<file path="src/rtl/hamming_pkg.sv">
// Shared definitions for the extended-Hamming (SECDED) codec: error classes,
// parity-width sizing and the data-bit to codeword-position mapping.
package hamming_pkg;

  typedef enum logic [1:0] {
    ERR_NONE   = 2'd0,
    ERR_CORR   = 2'd1,
    ERR_UNCORR = 2'd2
  } err_kind_e;

  // Smallest P with 2^P >= data_w + P + 1 (overall parity bit excluded from P).
  function automatic int calc_par_w(input int data_w);
    int res;
    bit found;
    res   = 1;
    found = 1'b0;
    for (int p = 1; p < 8; p++) begin
      if (!found && ((1 << p) >= (data_w + p + 1))) begin
        res   = p;
        found = 1'b1;
      end
    end
    return res;
  endfunction

  function automatic bit is_pow2(input int pos);
    return (pos > 0) && ((pos & (pos - 1)) == 0);
  endfunction

  // Codeword position of data bit k: the k-th non-power-of-two position >= 1.
  function automatic int data_pos(input int k);
    int cnt;
    int res;
    bit found;
    cnt   = 0;
    res   = 0;
    found = 1'b0;
    for (int p = 1; p < 128; p++) begin
      if (!found && !is_pow2(p)) begin
        if (cnt == k) begin
          res   = p;
          found = 1'b1;
        end
        cnt++;
      end
    end
    return res;
  endfunction

endpackage

</file>
<file path="src/rtl/hamming_syndrome.sv">
// Combinational syndrome / overall-parity generator for an extended-Hamming
// codeword. Shared by the decoder front end and the encoder self-check.
module hamming_syndrome #(
  parameter int CW_W  = 16,
  parameter int PAR_W = 4
) (
  input  logic [CW_W-1:0]  cw_i,
  output logic [PAR_W-1:0] syn_o,
  output logic             op_o
);

  // Syndrome bit i covers every position 1..CW_W-1 whose index has bit i set;
  // position 0 is the overall parity bit and only enters op_o.
  always_comb begin
    syn_o = '0;
    for (int p = 1; p < CW_W; p++) begin
      for (int i = 0; i < PAR_W; i++) begin
        if (((p >> i) & 1) == 1) begin
          syn_o[i] = syn_o[i] ^ cw_i[p];
        end
      end
    end
  end

  assign op_o = ^cw_i;

endmodule

</file>
<file path="src/rtl/hamming_secded_decoder.sv">
// Two-stage pipelined SECDED decoder with valid/ready stream ports.
// Optional saturating error counters are built when HAMMING_DEC_ERR_CNT_EN is defined.
module hamming_secded_decoder
  import hamming_pkg::*;
#(
  parameter int  DATA_W = 11,
  parameter int  CNT_W  = 16,
  localparam int PAR_W  = calc_par_w(DATA_W),
  localparam int CW_W   = DATA_W + PAR_W + 1
) (
  input  logic              clk,
  input  logic              rst,
  input  logic              in_valid,
  output logic              in_ready,
  input  logic [CW_W-1:0]   in_cw,
  output logic              out_valid,
  input  logic              out_ready,
  output logic [DATA_W-1:0] out_data,
  output logic [1:0]        out_err,
  output logic [PAR_W-1:0]  out_err_pos,
  input  logic              cnt_clr,
  output logic [CNT_W-1:0]  corr_cnt,
  output logic [CNT_W-1:0]  uncorr_cnt
);

  // Handshake: a word moves across a port on a rising edge where valid and
  // ready are both high. The whole pipe advances together whenever the output
  // register is empty or being drained, so in_ready follows out_ready
  // combinationally and stalled outputs stay frozen.
  logic adv;

  logic              s1_valid_q;
  logic [CW_W-1:0]   s1_cw_q;
  logic [PAR_W-1:0]  s1_syn_q;
  logic              s1_op_q;

  logic [PAR_W-1:0]  syn_d;
  logic              op_d;

  logic              s2_valid_q;
  logic [DATA_W-1:0] out_data_q;
  err_kind_e         out_err_q;
  logic [PAR_W-1:0]  out_err_pos_q;

  logic [CW_W-1:0]   corr_cw;
  logic [DATA_W-1:0] extr_data;
  logic [DATA_W-1:0] data_d;
  err_kind_e         err_d;
  logic [PAR_W-1:0]  pos_d;
  logic [31:0]       syn_ext;
  logic              syn_in_range;

  assign adv      = out_ready | ~s2_valid_q;
  assign in_ready = adv;

  hamming_syndrome #(
    .CW_W  (CW_W),
    .PAR_W (PAR_W)
  ) u_syndrome (
    .cw_i  (in_cw),
    .syn_o (syn_d),
    .op_o  (op_d)
  );

  // Stage 1: registered codeword with its syndrome and overall parity.
  always_ff @(posedge clk) begin
    if (rst) begin
      s1_valid_q <= 1'b0;
      s1_cw_q    <= '0;
      s1_syn_q   <= '0;
      s1_op_q    <= 1'b0;
    end else if (adv) begin
      s1_valid_q <= in_valid;
      s1_cw_q    <= in_cw;
      s1_syn_q   <= syn_d;
      s1_op_q    <= op_d;
    end
  end

  assign syn_ext      = 32'(s1_syn_q);
  assign syn_in_range = syn_ext < 32'(CW_W);

  // Classification and single-bit repair. A syndrome beyond the last
  // position can only come from a multi-bit error on shortened codes.
  always_comb begin
    corr_cw = s1_cw_q;
    err_d   = ERR_NONE;
    pos_d   = '0;
    if (s1_valid_q) begin
      if ((s1_syn_q == '0) && !s1_op_q) begin
        err_d = ERR_NONE;
      end else if (s1_op_q && syn_in_range) begin
        err_d = ERR_CORR;
        pos_d = s1_syn_q;
        for (int p = 0; p < CW_W; p++) begin
          if (syn_ext == 32'(p)) begin
            corr_cw[p] = ~s1_cw_q[p];
          end
        end
      end else begin
        err_d = ERR_UNCORR;
      end
    end
  end

  for (genvar k = 0; k < DATA_W; k++) begin : g_extract
    localparam int POS = data_pos(k);
    assign extr_data[k] = corr_cw[POS];
  end

  assign data_d = s1_valid_q ? extr_data : '0;

  // Stage 2: output register.
  always_ff @(posedge clk) begin
    if (rst) begin
      s2_valid_q    <= 1'b0;
      out_data_q    <= '0;
      out_err_q     <= ERR_NONE;
      out_err_pos_q <= '0;
    end else if (adv) begin
      s2_valid_q    <= s1_valid_q;
      out_data_q    <= data_d;
      out_err_q     <= err_d;
      out_err_pos_q <= pos_d;
    end
  end

  assign out_valid   = s2_valid_q;
  assign out_data    = out_data_q;
  assign out_err     = out_err_q;
  assign out_err_pos = out_err_pos_q;

`ifdef HAMMING_DEC_ERR_CNT_EN
  logic             out_xfer;
  logic [CNT_W-1:0] corr_cnt_q;
  logic [CNT_W-1:0] corr_cnt_d;
  logic [CNT_W-1:0] uncorr_cnt_q;
  logic [CNT_W-1:0] uncorr_cnt_d;

  assign out_xfer = s2_valid_q & out_ready;

  // Clear wins over a coincident increment; both counters stick at all-ones.
  always_comb begin
    corr_cnt_d   = corr_cnt_q;
    uncorr_cnt_d = uncorr_cnt_q;
    if (cnt_clr) begin
      corr_cnt_d   = '0;
      uncorr_cnt_d = '0;
    end else if (out_xfer) begin
      if ((out_err_q == ERR_CORR) && (corr_cnt_q != '1)) begin
        corr_cnt_d = corr_cnt_q + 1'b1;
      end
      if ((out_err_q == ERR_UNCORR) && (uncorr_cnt_q != '1)) begin
        uncorr_cnt_d = uncorr_cnt_q + 1'b1;
      end
    end
  end

  always_ff @(posedge clk) begin
    if (rst) begin
      corr_cnt_q   <= '0;
      uncorr_cnt_q <= '0;
    end else begin
      corr_cnt_q   <= corr_cnt_d;
      uncorr_cnt_q <= uncorr_cnt_d;
    end
  end

  assign corr_cnt   = corr_cnt_q;
  assign uncorr_cnt = uncorr_cnt_q;
`else
  logic unused_cnt_clr;

  assign unused_cnt_clr = cnt_clr;
  assign corr_cnt       = '0;
  assign uncorr_cnt     = '0;
`endif

endmodule

</file>
<file path="config.mk">
export PLATFORM = ihp-sg13g2
export DESIGN_NAME = hamming_secded_decoder
export DESIGN_NICKNAME = d
export VERILOG_FILES = /design/src/rtl/hamming_pkg.sv /design/src/rtl/hamming_syndrome.sv /design/src/rtl/hamming_secded_decoder.sv
export SDC_FILE = /design/constraint.sdc
export NUM_CORES = 1
export LEC_CHECK = 0
export ABC_CLOCK_PERIOD_IN_PS = 1200
export BUFFER_PORTS_ARGS = -buffer_cell sg13g2_buf_2
export CAP_MARGIN = 30
export CORE_UTILIZATION = 51
export DETAILED_ROUTE_END_ITERATION = 10
export PLACE_DENSITY = 0.81
export SYNTH_ARGS = -nofsm -noshare
export SYNTH_HDL_FRONTEND = slang
export SYNTH_SLANG_ARGS = --single-unit
export TNS_END_PERCENT = 1
</file>
<file path="constraint.sdc">
create_clock -name clk -period 1.2 [get_ports clk]
set_input_delay 0 -clock clk [delete_from_list [all_inputs] [get_ports clk]]
set_output_delay 0 -clock clk [all_outputs]
set_load 0.005 [all_outputs]
</file>
<file path="ihp-sg13g2_excerpts/config.mk">
# Excerpt of ihp-sg13g2/config.mk
# The design's config.mk overrides what is set with ?=.
export DONT_USE_CELLS += \
sg13g2_lgcp_1 \
sg13g2_sighold \
sg13g2_slgcp_1 \
sg13g2_dfrbp_2
export MIN_ROUTING_LAYER    ?= Metal2
export MAX_ROUTING_LAYER    ?= Metal5
</file>
<file path="ihp-sg13g2_excerpts/tech.lef">
# Excerpt of ihp-sg13g2/lef/sg13g2_tech.lef
LAYER Metal2
  TYPE ROUTING ;
  DIRECTION VERTICAL ;
  PITCH 0.48 ;
  WIDTH 0.20 ;
END Metal2
LAYER Metal3
  TYPE ROUTING ;
  DIRECTION HORIZONTAL ;
  PITCH 0.42 ;
  WIDTH 0.20 ;
END Metal3
LAYER Metal4
  TYPE ROUTING ;
  DIRECTION VERTICAL ;
  PITCH 0.48 ;
  WIDTH 0.20 ;
END Metal4
LAYER Metal5
  TYPE ROUTING ;
  DIRECTION HORIZONTAL ;
  PITCH 0.42 ;
  WIDTH 0.20 ;
END Metal5
# Excerpt of ihp-sg13g2/lef/sg13g2_stdcell.lef
SITE CoreSite
  CLASS CORE ;
  SIZE 0.48 BY 3.78 ;
END CoreSite
</file>
<file path="ihp-sg13g2_excerpts/setRC.tcl">
# Excerpt of ihp-sg13g2/setRC.tcl
# kohm/um and pF/um, for estimates until the routed wires are extracted.
set_layer_rc -layer Metal2 -resistance 2.53519E-03 -capacitance 1.69121E-04
set_layer_rc -layer Metal3 -resistance 1.54329E-03 -capacitance 1.82832E-04
set_layer_rc -layer Metal4 -resistance 6.31424E-04 -capacitance 1.66454E-04
set_layer_rc -layer Metal5 -resistance 6.84051E-04 -capacitance 8.57431E-05
set_wire_rc -signal -resistance 2.07259E-03 -capacitance 1.73072E-04
set_wire_rc -clock -resistance 2.48603E-03 -capacitance 1.44812E-04
</file>
<file path="ihp-sg13g2_excerpts/cells.lib">
/* Parts of the Liberty data used for synthesis and timing (excerpt, values as in the source). It
   holds, for a selection of cell families, the type with the most total area after synthesis (run
   1). Some cells of the worst setup path after synthesis (run 1) are included. Some of that path's
   arcs have their delay table, in full. Of an arc's conditions, only those that set its delay on
   the path are kept. Further tables are examples, with their first few index points only. Other
   cells, attributes and tables are omitted. */
/* ihp-sg13g2/lib/sg13g2_stdcell_typ_1p20V_25C.lib */
library (sg13g2_stdcell_typ_1p20V_25C) {
  delay_model : table_lookup;
  capacitive_load_unit (1,pf);
  leakage_power_unit : "1pW";
  time_unit : "1ns";
  voltage_unit : "1V";
  nom_temperature : 25;
  nom_voltage : 1.2;
  operating_conditions (sg13g2_stdcell_typ_1p20V_25C) {
    process : 1;
    temperature : 25;
    voltage : 1.2;
  }
  lu_table_template (TIMING_DELAY_7x7ds1) {
    variable_1 : input_net_transition;
    variable_2 : total_output_net_capacitance;
  }
  power_lut_template (passive_POWER_7x1ds1) {
    variable_1 : input_transition_time;
  }
  cell (sg13g2_a22oi_1) {
    area : 10.8486;
    pin (Y) {
      direction : "output";
      function : "!((A1*A2)+(B1*B2))";
      timing () {
        related_pin : "A2";
        timing_sense : negative_unate;
        timing_type : combinational;
        when : "(A1 * B1)";
        cell_fall (TIMING_DELAY_7x7ds1) {
          index_1 ("0.0186, 0.0966, 0.174, 0.3294, 0.6408, 1.263, 2.5074");
          index_2 ("0.001, 0.0234, 0.039, 0.0648, 0.108, 0.18, 0.3");
          values ( \
            "0.0483823, 0.143352, 0.207556, 0.313234, 0.489833, 0.783476, 1.27286", \
            "0.0785711, 0.180684, 0.24529, 0.35105, 0.527692, 0.821877, 1.31111", \
            "0.0991092, 0.213344, 0.280313, 0.387183, 0.563914, 0.857796, 1.34772", \
            "0.128457, 0.267354, 0.341973, 0.455268, 0.635353, 0.929886, 1.41931", \
            "0.169431, 0.35269, 0.443231, 0.572798, 0.768603, 1.07312, 1.56514", \
            "0.22376, 0.479604, 0.596449, 0.759849, 0.99071, 1.33081, 1.84813", \
            "0.296955, 0.653392, 0.818748, 1.03711, 1.3335, 1.7479, 2.33821" \
          );
        }
      }
    }
    pin (A1) {
      direction : "input";
      capacitance : 0.00310361;
    }
    pin (A2) {
      direction : "input";
      capacitance : 0.00309569;
    }
    pin (B1) {
      direction : "input";
      capacitance : 0.00303787;
    }
    pin (B2) {
      direction : "input";
      capacitance : 0.00301539;
    }
  }
  cell (sg13g2_buf_1) {
    area : 7.2576;
    cell_leakage_power : 110.317;
    pin (X) {
      direction : "output";
      function : "A";
    }
    pin (A) {
      direction : "input";
      capacitance : 0.00226339;
    }
  }
  cell (sg13g2_dfrbpq_1) {
    area : 48.9888;
    cell_leakage_power : 510.516;
    pin (Q) {
      direction : "output";
      function : "IQ";
    }
    pin (CLK) {
      direction : "input";
      capacitance : 0.00276968;
      internal_power () {
        rise_power (passive_POWER_7x1ds1) {
          index_1 ("0.0186, 0.0966, 0.174");
          values ( \
            "0.0110468, 0.0106605, 0.0106869" \
          );
        }
      }
    }
    pin (D) {
      direction : "input";
      capacitance : 0.00141962;
    }
    pin (RESET_B) {
      direction : "input";
      capacitance : 0.00508666;
    }
    ff (IQ,IQN) {
      clear : "RESET_B'";
      clocked_on : "CLK";
      next_state : "D";
    }
  }
  cell (sg13g2_nor2_1) {
    area : 7.2576;
    pin (Y) {
      direction : "output";
      function : "!(A+B)";
      timing () {
        related_pin : "B";
        timing_sense : negative_unate;
        timing_type : combinational;
        cell_rise (TIMING_DELAY_7x7ds1) {
          index_1 ("0.0186, 0.0966, 0.174, 0.3294, 0.6408, 1.263, 2.5074");
          index_2 ("0.001, 0.0234, 0.039, 0.0648, 0.108, 0.18, 0.3");
          values ( \
            "0.0354437, 0.167884, 0.257977, 0.406183, 0.654438, 1.06774, 1.75696", \
            "0.0583183, 0.203188, 0.293381, 0.442158, 0.690831, 1.10461, 1.79402", \
            "0.0706742, 0.236449, 0.327929, 0.476635, 0.725244, 1.14, 1.82824", \
            "0.0875366, 0.294866, 0.395804, 0.54924, 0.798443, 1.21217, 1.90141", \
            "0.110238, 0.382659, 0.507416, 0.682432, 0.944948, 1.36212, 2.05097", \
            "0.139966, 0.503209, 0.664244, 0.885028, 1.19355, 1.64636, 2.34522", \
            "0.178398, 0.659607, 0.878351, 1.16965, 1.5666, 2.11326, 2.89652" \
          );
        }
      }
    }
    pin (A) {
      direction : "input";
      capacitance : 0.00304068;
    }
    pin (B) {
      direction : "input";
      capacitance : 0.00291906;
    }
  }
  cell (sg13g2_xnor2_1) {
    area : 14.5152;
    cell_leakage_power : 194.767;
    pin (Y) {
      direction : "output";
      function : "!(A^B)";
    }
    pin (A) {
      direction : "input";
      capacitance : 0.00562179;
    }
    pin (B) {
      direction : "input";
      capacitance : 0.00508831;
    }
  }
}
</file>
======== Yosys cells after proc, flatten, opt, wreduce, memory -nomap -nowiden ========
Cells that the tools add are included.
storage, ports and cells
  flip-flop bits (word level) ............. 40
  bits in latches ......................... 0
  memory bits (writable) .................. 0
  ROM bits ................................ 0
  input port bits ......................... 21
  output and inout port bits .............. 51
  word-level logic and storage cells ...... 101
  memories kept ........................... 0
operators by class
  $add $sub $neg .......................... 0
  multiply operators ...................... 0
  divide/modulo/power cells ............... 0
  order comparisons ....................... 1
  equal/unequal tests ..................... 15
  shift-type cells ........................ 0
  mux-type cells .......................... 25
  bitwise operators ....................... 46
  reduce and logical (&&, ||, !) cells .... 6
operator list
  kind                                                         number
  equality test 4 bit (second input constant)                  8
  logical NOT 32 bit                                           1
  two-way mux 16 bit                                           2
  bitwise XOR 1 bit                                            28
  NOT 1 bit                                                    17
  equality test 4 x 3 -> 1 bit (second input constant)         4
  two-way mux 1 bit                                            16
  parity 16 bit                                                1
  two-way mux 4 bit                                            3
  two-way mux 11 bit                                           1
  equality test 4 x 2 -> 1 bit (second input constant)         2
  two-way mux 2 bit                                            3
  less-than comparator 4 x 5 -> 1 bit (second input constant)  1
  equality test 4 x 1 -> 1 bit (second input constant)         1
  logical NOT 4 bit                                            1
  logical AND 1 bit                                            2
  logical NOT 1 bit                                            1
  bitwise OR 1 bit                                             1

======== Longest topological paths before layout ========
Gate-level depths: netlist (run 1).
  depth in word-level cells ............... 7
  gate-level depth with buffers ........... 6
  gate-level depth less buffers ........... 6

======== By module ========
A second synthesis (run 1) with hierarchy kept.
second synthesis, totals
  cell total of the unflattened synthesis .. 233
  area total of the unflattened synthesis .. 3659.5 um^2
by module, submodules not included
  module                  instances  cells an instance  area an instance (um^2)  sequential area each (um^2)
  hamming_secded_decoder  1          207                3282.1                   1714.6
  hamming_syndrome        1          26                 377.4                    0.0

======== Worst setup path after synthesis (run 1) ========
No wires, ideal clock.
  path type ............................... register to register
  start point ............................. register s2_valid_q, in the netlist out_valid
  end point ............................... register out_err_pos_q[3], in the netlist out_err_pos[3]
  library setup time ...................... 0.123 ns
  arrival time ............................ 0.804 ns
  required time ........................... 1.077 ns
  setup slack ............................. 0.273 ns
  stages on the path, launching flop included .. 6
  path buffers ............................ 2
  clock period less this slack ............ 0.927 ns
  cells stage by stage .................... dfrbpq_1 nor2b_1 buf_1 buf_1 a22oi_1 nor2_1
on the way
  word-level cells in the longest chain between the ends .. 2
ends and longest elaborated chain
  what                    line                           RTL
  start, declared         hamming_secded_decoder.sv:40   logic s2_valid_q;
  start signal, assigned  hamming_secded_decoder.sv:121  s2_valid_q <= s1_valid_q;
  NOT 1 bit               hamming_secded_decoder.sv:53   assign adv = out_ready | ~s2_valid_q;
  bitwise OR 1 bit        hamming_secded_decoder.sv:53
  end signal, assigned    hamming_secded_decoder.sv:124  out_err_pos_q <= pos_d;
  end, declared           hamming_secded_decoder.sv:43   logic [PAR_W-1:0] out_err_pos_q;
No other way between the ends.
A chain may end at the register's enable or synchronous reset.

======== Final worst setup path (run 1) ========
  start point ............................. input port in_cw[14]
  end point ............................... register s1_op_q
on the way
  word-level cells in the longest chain between the ends .. 1
ends and longest elaborated chain
  what                  line                          RTL
  start, declared       hamming_secded_decoder.sv:15  input logic [CW_W-1:0] in_cw,
  parity 16 bit         hamming_syndrome.sv:25        assign op_o = ^cw_i;
  end signal, assigned  hamming_secded_decoder.sv:76  s1_op_q <= op_d;
  end, declared         hamming_secded_decoder.sv:35  logic s1_op_q;
No other way between the ends.

======== Use of the excerpt's cells after synthesis (run 1) ========
cells by type
  cell type         number  total area (um^2)
  dfrbpq_1          35      1714.6
  buf_1             42      304.8
  xnor2_1           20      290.3
  nor2_1            35      254.0
  a22oi_1           15      162.7
  other types (13)  79      765.7
  all cells         226     3492.2

======== Worst setup path after synthesis (run 1), arc by arc ========
No wires, ideal clock.
launch
  path type ............................... register to register
  clock arrival at the launching flip-flop .. 0.0000 ns
arcs
  cell type  arc       edge in and out  input transition (ns)  load capacitance (pF)  cell delay (ns)  arrival at the output (ns)
  dfrbpq_1   CLK to Q  rise to rise     0.0000                 0.0073                 0.1656           0.1656
  nor2b_1    B_N to Y  rise to rise     0.0413                 0.0112                 0.1414           0.3070
  buf_1      A to X    rise to rise     0.1097                 0.0282                 0.1662           0.4733
  buf_1      A to X    rise to rise     0.1234                 0.0315                 0.1792           0.6525
  a22oi_1    A2 to Y   rise to fall     0.1367                 0.0028                 0.0981           0.7506
  nor2_1     B to Y    fall to rise     0.0720                 0.0014                 0.0537           0.8043
end of the path
  arrival time ............................ 0.8043 ns
  required time ........................... 1.0772 ns
  setup slack ............................. 0.2729 ns

==> results of run 1 <==
[how the worst max path moves through the flow]
stage | from | to | slack [ns]
global placement | out_valid$_SDFFE_PP0P_ | out_data[9]$_SDFFE_PP0P_ | 0.22
CTS | in_cw[13] | s1_op_q$_SDFFE_PP0P_ | 0.07
floorplan | out_valid$_SDFFE_PP0P_ | out_err_pos[3]$_SDFFE_PP0P_ | 0.27
detailed placement | s1_syn_q[2]$_SDFFE_PP0P_ | out_data[1]$_SDFFE_PP0P_ | 0.19
finish | in_cw[14] | s1_op_q$_SDFFE_PP0P_ | 0.05
global route | in_cw[14] | s1_op_q$_SDFFE_PP0P_ | -0.04
[cell type report]
cell class	instances	area, um^2	share of cell area (%)
Sequential cell	35	1710	38.1
Multi-Input combinational cell	144	1440	32.1
Timing Repair Buffer	68	680	15.1
Tie cell	67	486	10.8
Clock buffer	9	131	2.90
Clock inverter	5	27.2	0.605
Inverter	3	16.3	0.363
[placed cells by master, fill, tap and decap left out]
cell,n
nand3_1,1
inv_1,8
a21oi_1,18
dlygate4sd3_1,13
tielo,32
buf_2,38
xnor2_1,20
nand2b_1,2
nor2b_1,1
nor2_1,35
buf_4,9
a22oi_1,15
nor4_1,3
a21o_1,1
dfrbpq_1,35
nor3_1,4
nand2_1,25
tiehi,35
buf_1,17
xor2_1,17
nand3b_1,2
[synth_stat cells]
cell / instances
xor2_1: 17
nor2_1: 35
nor2b_1: 1
a21o_1: 1
nor4_1: 3
nand3b_1: 2
inv_1: 3
xnor2_1: 20
nand2b_1: 2
a22oi_1: 15
tielo: 1
nand2_1: 25
nor3_1: 4
nand3_1: 1
buf_1: 42
tiehi: 1
dfrbpq_1: 35
a21oi_1: 18
[state kept, by name (all words and copies together) (netlist names)]
register and flops:
out_valid 1, out_err_pos 4, out_err 2, s1_cw_q 11, s1_syn_q 4, s1_op_q 1
out_data 11, s1_valid_q 1
[repair_timing]
item / in CTS / in global routing
endpoints found under the hold margin: 14 / 0
setup endpoints to repair: 0 / 1
setup buffers: 0 / 2
hold buffers: 13 / 0
[where the power goes]
| part | total (mW) | internal, mW | switching [mW] |
|---|---|---|---|
| clock | 0.566 | 0.287 | 0.279 |
| combinational | 0.383 | 0.181 | 0.202 |
| sequential | 1.74 | 1.68 | 0.0582 |
| total | 2.69 | 2.15 | 0.539 |
[routing by layer]
| layer | global-route usage (%) | vias to the layer above | wire length, um |
|---|---|---|---|
| Metal1 | - | 872 | - |
| Metal5 | 0 | - | 0 |
| Metal4 | 0.137 | 0 | 93 |
| Metal3 | 10.1 | 22 | 2870 |
| Metal2 | 19.0 | 685 | 3790 |
[worst max-delay path, cell delays in order]
cell	delay, ns
dlygate4sd3_1	0.36
buf_2	0.09
xnor2_1	0.14
xnor2_1	0.19
xnor2_1	0.14
xor2_1	0.14
xor2_1	0.12
a21oi_1	0.07
[metrics by stage]
stage / hold slack [ns] / instances / setup slack [ns] / power, mW / TNS (ns)
6_report: 0.140 / 331 / 0.0471 / 2.69 / 0
4_1_cts: 0.126 / 329 / 0.0699 / 2.69 / 0
2_1_floorplan: 0.110 / 291 / 0.273 / 2.01 / 0
3_5_place_dp: 0.163 / 302 / 0.185 / 2.10 / 0
5_1_grt: 0.166 / 331 / -0.0427 / 2.81 / -0.0784
3_3_place_gp: 0.164 / 302 / 0.222 / 2.09 / 0
[cell families (layout without fill, tap and decap cells)]
kind of cell    after synthesis  in the layout
buf+inv                      45             85
simple gates                 73             73
xor+xnor                     37             37
flops                        35             35
other cells                   2             67
compound gates               34             34
==> results.md, run 1 <==
- Outcome: complete, no violations
- Headroom to the max-slew limit: 88.6%
- R2R depth: 5
- Largest cells by area after synthesis: dfrbpq_1 (49%), buf_1 (8.7%), xnor2_1 (8.3%)
- Post-Synthesis Cells: 226
- Drt wl/cell: 20.4 um
- Startpoint types: primary input
- Placed Area: 4110 um^2
- Main combinational cell family by area after synthesis: simple AND/OR/NAND/NOR gates
- Number of gates resized after CTS: 0
- Core Box Area: 6520 um^2
- R2R Path End: out_data[1]$_SDFFE_PP0P_
- Drt pass-1 iters: 4
- Max-cap violations: 0
- CTS Root Cell: buf_4
- Simple-gate portion of the synthesized area: 16.2%
- Share of layout cells above drive strength 1: 14.2%
- Tapcells: 0
- Vias per Instance: 4.77
- Skew-Pair Late Insertion Delay: 0.22 ns
- Slew @ Worst Pin: 0.287 ns
- Worst R2R Setup Slack: 0.18 ns
- First-pass GRT wire length: 10500 um
- HP Class: primary input to flop
- LEAKAGE: 148 nW
- Seq/Total Area, Yosys: 49.1%
- Post-Syn Area: 3490 um^2
- Drt initial violations: 93
- Maximum VDD drop: 3480 uV
- Crit path DAT: 1.25 ns
- Final Hold Viols: 0
- Horiz. Die Dim: 118 um
- Yosys top cell by area: dfrbpq_1
- Number of global-route vias before repair: 1627
- Cell area after layout: 4500 um^2
- GR Util All Layers: 7.02%
- Min Clock Period, post-route: 1.15 ns
- Number of fill cells: 325
- Syn_area_per_cell: 15.5 um^2
- Die area: 13900 um^2
- Pins Over Slew Limit: 0
- Placed wire-length estimate: 5340 um
- PD cells: 598 nW/um^2
- Die height: 118 um
- Area Overhead vs Synth: 28.8%
- Row count: 21
- Max-fanout violation count: 0
- Diode count: 0
- Drc violations: 0
- CTS max path bufs: 2
- # setup viols final: 0
- Initial Util: 53.6%
- Yosys warning count: 1
- Fmax: 867 MHz
- IO Pins: 72
- CP Capture Type: flop
- Hold_sp: in_cw[1]
- Synthesized flop and latch total: 35
- CTS Sinks: 35
- Fin crit share: 96.1%
- Xor/xnor share of the synthesized area: 15.4%
- Share of the core filled with cells: 69.0%
- Grt ovf: 0
- Top cell type's share of synthesized area: 49.1%
- Complex-gate fraction of the synthesized area: 9.70%
- CP Max Fanout: 3
- Hold Crit Depth: 4
- Distinct cells, synth: 18
- Clock buffer count from CTS: 9
- Critical path class: primary input to flop
- Mux contribution to synthesized area: 0%
- WL final: 6760 um
- Crit Reg-Reg Startpoint: s1_syn_q[2]$_SDFFE_PP0P_
- Worst EP required: 1.30 ns
- Pin count of the biggest net entering global routing: 9
- Final ANT Viol Nets: 0
- H-tree depth: 3
- Net count reported at finish: 349
- GP Congestion: 0.561
- Initial antenna violation count: 0
- CTS tree: built
- Fin Clk Skew: 0.00535 ns
- Worst hold endpoint: s1_op_q$_SDFFE_PP0P_
- IO buf count: 38
- Clock transition at path regs: 0.04 ns
- Via count: 1579
Power figures use the tool's default switching activity.
==> inputs of run 2 (changes only) <==
GPL_TIMING_DRIVEN = 0   (was unset)
==> run 2 against run 1 <==
Effect of this change: non-clock buffer count rose by 35; utilization rose by 4.1 points; sequential power barely moved; die area did not move; first-iteration DRC count fell by 22%; highest routed layer unchanged.
==> results.md, run 2 (synthesis results as in run 1) <==
- Grt ovf: 0
- Cell area after layout: 4770 um^2
- NetSw: 0.540 mW
- Placed Area: 4370 um^2
- Clock transition at path regs: 0.04 ns
- CTS Sinks: 35
- Via count: 1682
- Clock buffer count from CTS: 9
- Commonest cells after routing, fill and taps aside: buf_1 (48), buf_2 (41), nor2_1 (35), dfrbpq_1 (35), tiehi (35)
- Clock network power share: 20.4%
- Crit path DAT: 1.26 ns
- CP cell instances: dlygate4sd3_1 -> buf_2 -> xor2_1 -> xnor2_1 -> xnor2_1 -> xor2_1 -> xor2_1 -> a21oi_1
- GP Congestion: 0.560
- Tot Pwr: 2.71 mW
- CP max stage cell: dlygate4sd3_1
- Headroom to the max-slew limit: 86.2%
- Combinational Power Share: 15.3%
- Cell family with most CP delay: XOR/XNOR gates
- Core Box Area: 6520 um^2
- LEAKAGE: 137 nW
- Drt initial violations: 73
- IO Pins: 72
- Final ANT Viol Nets: 0
- GR Util All Layers: 7.50%
- Finished Layout Cells: 366
- Share of the core filled with cells: 73.2%
- GRT Max-Usage Layer: Metal2
- Startpoint types: primary input
- # setup viols final: 0
- Max-fanout violation count: 0
- IO buf count: 37
- Most common cell after layout, fill and taps aside: buf_1
- Initial antenna violation count: 0
- Placed wire-length estimate: 5820 um
- H-tree depth: 3
- Critical Path Max Stage Delay: 0.35 ns
- Critical path class: primary input to flop
- CTS Root Cell: buf_4
- Hold Crit Depth: 5
- Horiz. Die Dim: 118 um
- Worst hold slack: 0.135 ns
- Tapcells: 0
- Vias per Instance: 4.60
- Diode count: 0
- CTS max path bufs: 2
- HP Class: primary input to flop
- Net count reported at finish: 384
- Min Clock Period, post-route: 1.17 ns
- Sw Ratio: 19.9%
- CP Max Fanout: 3
- Worst EP required: 1.30 ns
- Number of global-route vias before repair: 1723
- Share of layout cells above drive strength 1: 14.2%
- Area Overhead vs Synth: 36.5%
- PD cells: 568 nW/um^2
- Drt wl/cell: 19.9 um
- Crit path depth: 8
- First-pass GRT wire length: 11300 um
- Fin crit share: 97.1%
- Internal: 2.17 mW
- Initial Util: 53.6%
- Fin Clk Skew: 0.00485 ns
- GR Layer Usage Metal3: 11.9%
- Slew @ Worst Pin: 0.347 ns
- Pins Over Slew Limit: 0
- Outcome: complete, no violations
- CP Capture Type: flop
- Pre-CTS setup slack: -0.0914 ns
- Skew-Pair Late Insertion Delay: 0.22 ns
- Drc violations: 0
- Maximum VDD drop: 2570 uV
- GR Util Metal2: 18.9%
- Fin Setup TNS: 0 ns
- R2R depth: 7
- RSZ-0062 raised after global routing: true
- Placed Cells: 337
- WL final: 7280 um
- GR Util Metal4: 0%
- CTS tree: built
- Row count: 21
- CP bufs+invs: 2
- Fmax: 858 MHz
- Max-cap violations: 0
- Pin count of the biggest net entering global routing: 9
- Drt pass-1 iters: 4
- Die area: 13900 um^2
- Most used cell, CP: xor2_1
- Final WS setup: 0.0345 ns
- Seq pwr share: 64.2%
- Final Hold Viols: 0
- Worst R2R Setup Slack: 0.08 ns
- Die height: 118 um
[run 2: cell count changes in the layout (fill, tap and decap cells not counted)]
cell / delta
buf_1: +31
buf_2: +3
buf_4: +1
nor2b_1: -1
nor2b_2: +1
[run 2: final timing paths]
| check | from | end |
|---|---|---|
| hold / removal | out_ready | out_data[0]$_SDFFE_PP0P_ |
| hold reg to reg | s1_valid_q$_SDFFE_PP0P_ | s1_valid_q$_SDFFE_PP0P_ |
| setup / recovery | in_cw[13] | s1_op_q$_SDFFE_PP0P_ |
| setup reg to reg | out_valid$_SDFFE_PP0P_ | s1_valid_q$_SDFFE_PP0P_ |
[run 2: worst min-delay path, cell delays in order]
cell	delay, ns
buf_2	0.06
nor2b_2	0.08
nor2_1	0.06
a22oi_1	0.08
nor2_1	0.03
[run 2: power groups by stage]
| stage | logic (mW) | clock network (mW) | registers [mW] |
|---|---|---|---|
| CTS | 0.395 | 0.573 | 1.74 |
| finish | 0.415 | 0.554 | 1.74 |
| detailed placement | 0.367 | 0 | 1.76 |
| global route | 0.460 | 0.612 | 1.75 |
| global placement | 0.353 | 0 | 1.76 |
| floorplan | 0.273 | 0 | 1.74 |
[run 2: layout make-up]
cell class | count | area (um^2)
fill | 305 | 1750
sequential | 35 | 1710
multi-input combinational | 144 | 1450
timing repair buffer | 61 | 640
tie | 67 | 486
buffer | 42 | 307
clock buffer | 9 | 131
clock inverter | 5 | 27.2
inverter | 3 | 16.3
[run 2: what timing repair did]
item	CTS	global route
cloned	0	0
setup buffers	0	2
hold endpoints to repair	12	0
pin swaps	0	2
hold buffers	13	0
gates resized for setup	4	3
setup endpoints to repair	24	25
[run 2: routing by layer]
| metal | routed length (um) | share of wire (%) |
|---|---|---|
| Metal5 | 0 | 0 |
| Metal4 | 210 | 2.9 |
| Metal3 | 3120 | 43 |
| Metal2 | 3950 | 54 |
==> inputs of run 3 (changes only) <==
ABC_CLOCK_PERIOD_IN_PS = 1100   (was 1200)
RECOVER_POWER = 25   (was unset)
clock period = 1.1 ns   (was 1.2 ns; I/O delays follow)
==> run 3 against run 2 <==
Effect of this change: the flow now finishes with violations (setup timing); routed wire length is 2.1% higher; die area stayed put; cell area is 0.88% higher; sequential cell count stayed put; global-route usage is 0.066 points higher; critical endpoint is now s1_syn_q[0]$_SDFFE_PP0P_; hold slack better by 0.0046 ns; via count is 3.9% higher.
==> results.md, run 3 (synthesis results as in run 1) <==
- Crit Reg-Reg Startpoint: out_valid$_SDFFE_PP0P_
- Fin Setup TNS: -0.00135 ns
- Fmax: 908 MHz
- Crit. Startpoint: in_cw[15]
- Pin count of the biggest net entering global routing: 9
- Die area: 13900 um^2
- Tot Pwr: 2.97 mW
- H-tree depth: 3
- CP endpoint: s1_syn_q[0]$_SDFFE_PP0P_
- Grt ovf: 0
- CTS Sinks: 35
- Final ANT Viol Nets: 0
- Maximum VDD drop: 3910 uV
- Worst EP required: 1.19 ns
- RSZ-0062 raised after global routing: true
- Core Box Area: 6520 um^2
- Fin crit share: 100%
- Placed Cells: 337
- R2R Path End: s1_syn_q[2]$_SDFFE_PP0P_
- Clock buffer count from CTS: 9
- Diode count: 0
- Initial antenna violation count: 0
- Die height: 118 um
- WL final: 7430 um
- Net count reported at finish: 388
- Most common cell after layout, fill and taps aside: buf_1
- Commonest cells after routing, fill and taps aside: buf_1 (59), nor2_1 (35), dfrbpq_1 (35), tiehi (35), tielo (32)
- Routed Metal3 length: 3120 um
- IO buf count: 37
- Number of global-route vias before repair: 1728
- LEAKAGE: 138 nW
- Pins Over Slew Limit: 0
- Horiz. Die Dim: 118 um
- Via count: 1748
- Min Clock Period, post-route: 1.10 ns
- Worst R2R Setup Slack: 0.06 ns
- Area Overhead vs Synth: 37.7%
- Final Hold Viols: 0
- R2R depth: 7
- Outcome: finished, violations left
- Fin Clk Skew: 0.00507 ns
- GP Congestion: 0.560
- Drt wl/cell: 20.1 um
- Drt pass-1 iters: 4
- Clock transition at path regs: 0.04 ns
- Share of layout cells above drive strength 1: 12.2%
- CP Max Fanout: 3
- Wire length on Metal2: 4190 um
- Slew @ Worst Pin: 0.360 ns
- Initial Util: 53.6%
- Max-fanout violation count: 0
- Final WS setup: -0.00135 ns
- Headroom to the max-slew limit: 85.6%
- GR Util All Layers: 7.56%
- First-pass GRT wire length: 11300 um
- IO Pins: 72
- Startpoint types: primary input
- CTS tree: built
- Finished Layout Cells: 370
- Critical path class: primary input to flop
- HP Class: primary input to flop
- CTS Root Cell: buf_4
- Metal4 WL: 122 um
- PD cells: 618 nW/um^2
- Skew-Pair Late Insertion Delay: 0.22 ns
- Number of fill cells: 288
- Row count: 21
- Max-cap violations: 0
- Crit path DAT: 1.20 ns
- Share of the core filled with cells: 73.8%
- Vias per Instance: 4.72
- Placed wire-length estimate: 5820 um
- CP Capture Type: flop
- CTS max path bufs: 2
- Tapcells: 0
- # setup viols final: 1
- Drc violations: 0
- Drt initial violations: 108
- Failing checks: setup timing
-- run 3: layout make-up --
cell class / count / area (um^2) / share of cell area (%)
plain buffers: 42 / 312 / 6.49
clock buffers: 9 / 131 / 2.72
clock inverters: 5 / 27.2 / 0.566
inverters: 3 / 16.3 / 0.339
multi-input cells: 144 / 1450 / 30.1
flip-flops and latches: 35 / 1710 / 35.6
tie cells: 67 / 486 / 10.1
repair buffers: 65 / 677 / 14.1
-- run 3: power by group --
part           total [mW]  internal, mW  switching (mW)
logic               0.468         0.225           0.242
clock network       0.606         0.313           0.293
registers            1.90          1.83          0.0655
-- run 3: metal layers --
metal | part of all wire [%] | track usage, %
Metal3 | 42 | 11.8
Metal2 | 56 | 19.4
Metal5 | 0 | 0
Metal4 | 1.6 | 0
-- run 3: worst min-delay path by stage --
stage / from / endpoint / cells past startpoint
4_1_cts: out_ready / out_data[0]$_SDFFE_PP0P_ / 5
5_1_grt: in_cw[1] / s1_syn_q[0]$_SDFFE_PP0P_ / 5
2_1_floorplan: in_cw[10] / s1_cw_q[10]$_SDFFE_PP0P_ / 2
3_3_place_gp: in_valid / s1_valid_q$_SDFFE_PP0P_ / 3
3_5_place_dp: in_valid / s1_valid_q$_SDFFE_PP0P_ / 3
6_report: in_cw[1] / s1_op_q$_SDFFE_PP0P_ / 4
-- run 3: critical path, stage by stage --
cell,delay [ns]
dlygate4sd3_1,0.36
buf_2,0.10
xnor2_1,0.12
xnor2_1,0.19
xnor2_1,0.18
xnor2_1,0.13
nor2_1,0.05
nor3_1,0.07
-- run 3: what timing repair did --
action | in CTS | in global routing
setup buffers | 0 | 6
hold endpoints to repair | 12 | 0
hold buffers | 13 | 0
setup endpoints to repair | 25 | 25
resized for setup | 8 | 8
pin swaps | 0 | 8
-- run 3: stage by stage --
stage	cell area, um^2	hold slack (ns)	setup WS (ns)
4_1_cts	4760	0.117	0.00248
2_1_floorplan	3960	0.110	0.173
6_report	4810	0.140	-0.00135
3_3_place_gp	4300	0.182	0.00665
3_5_place_dp	4370	0.188	-0.191
5_1_grt	4810	0.134	-0.0683
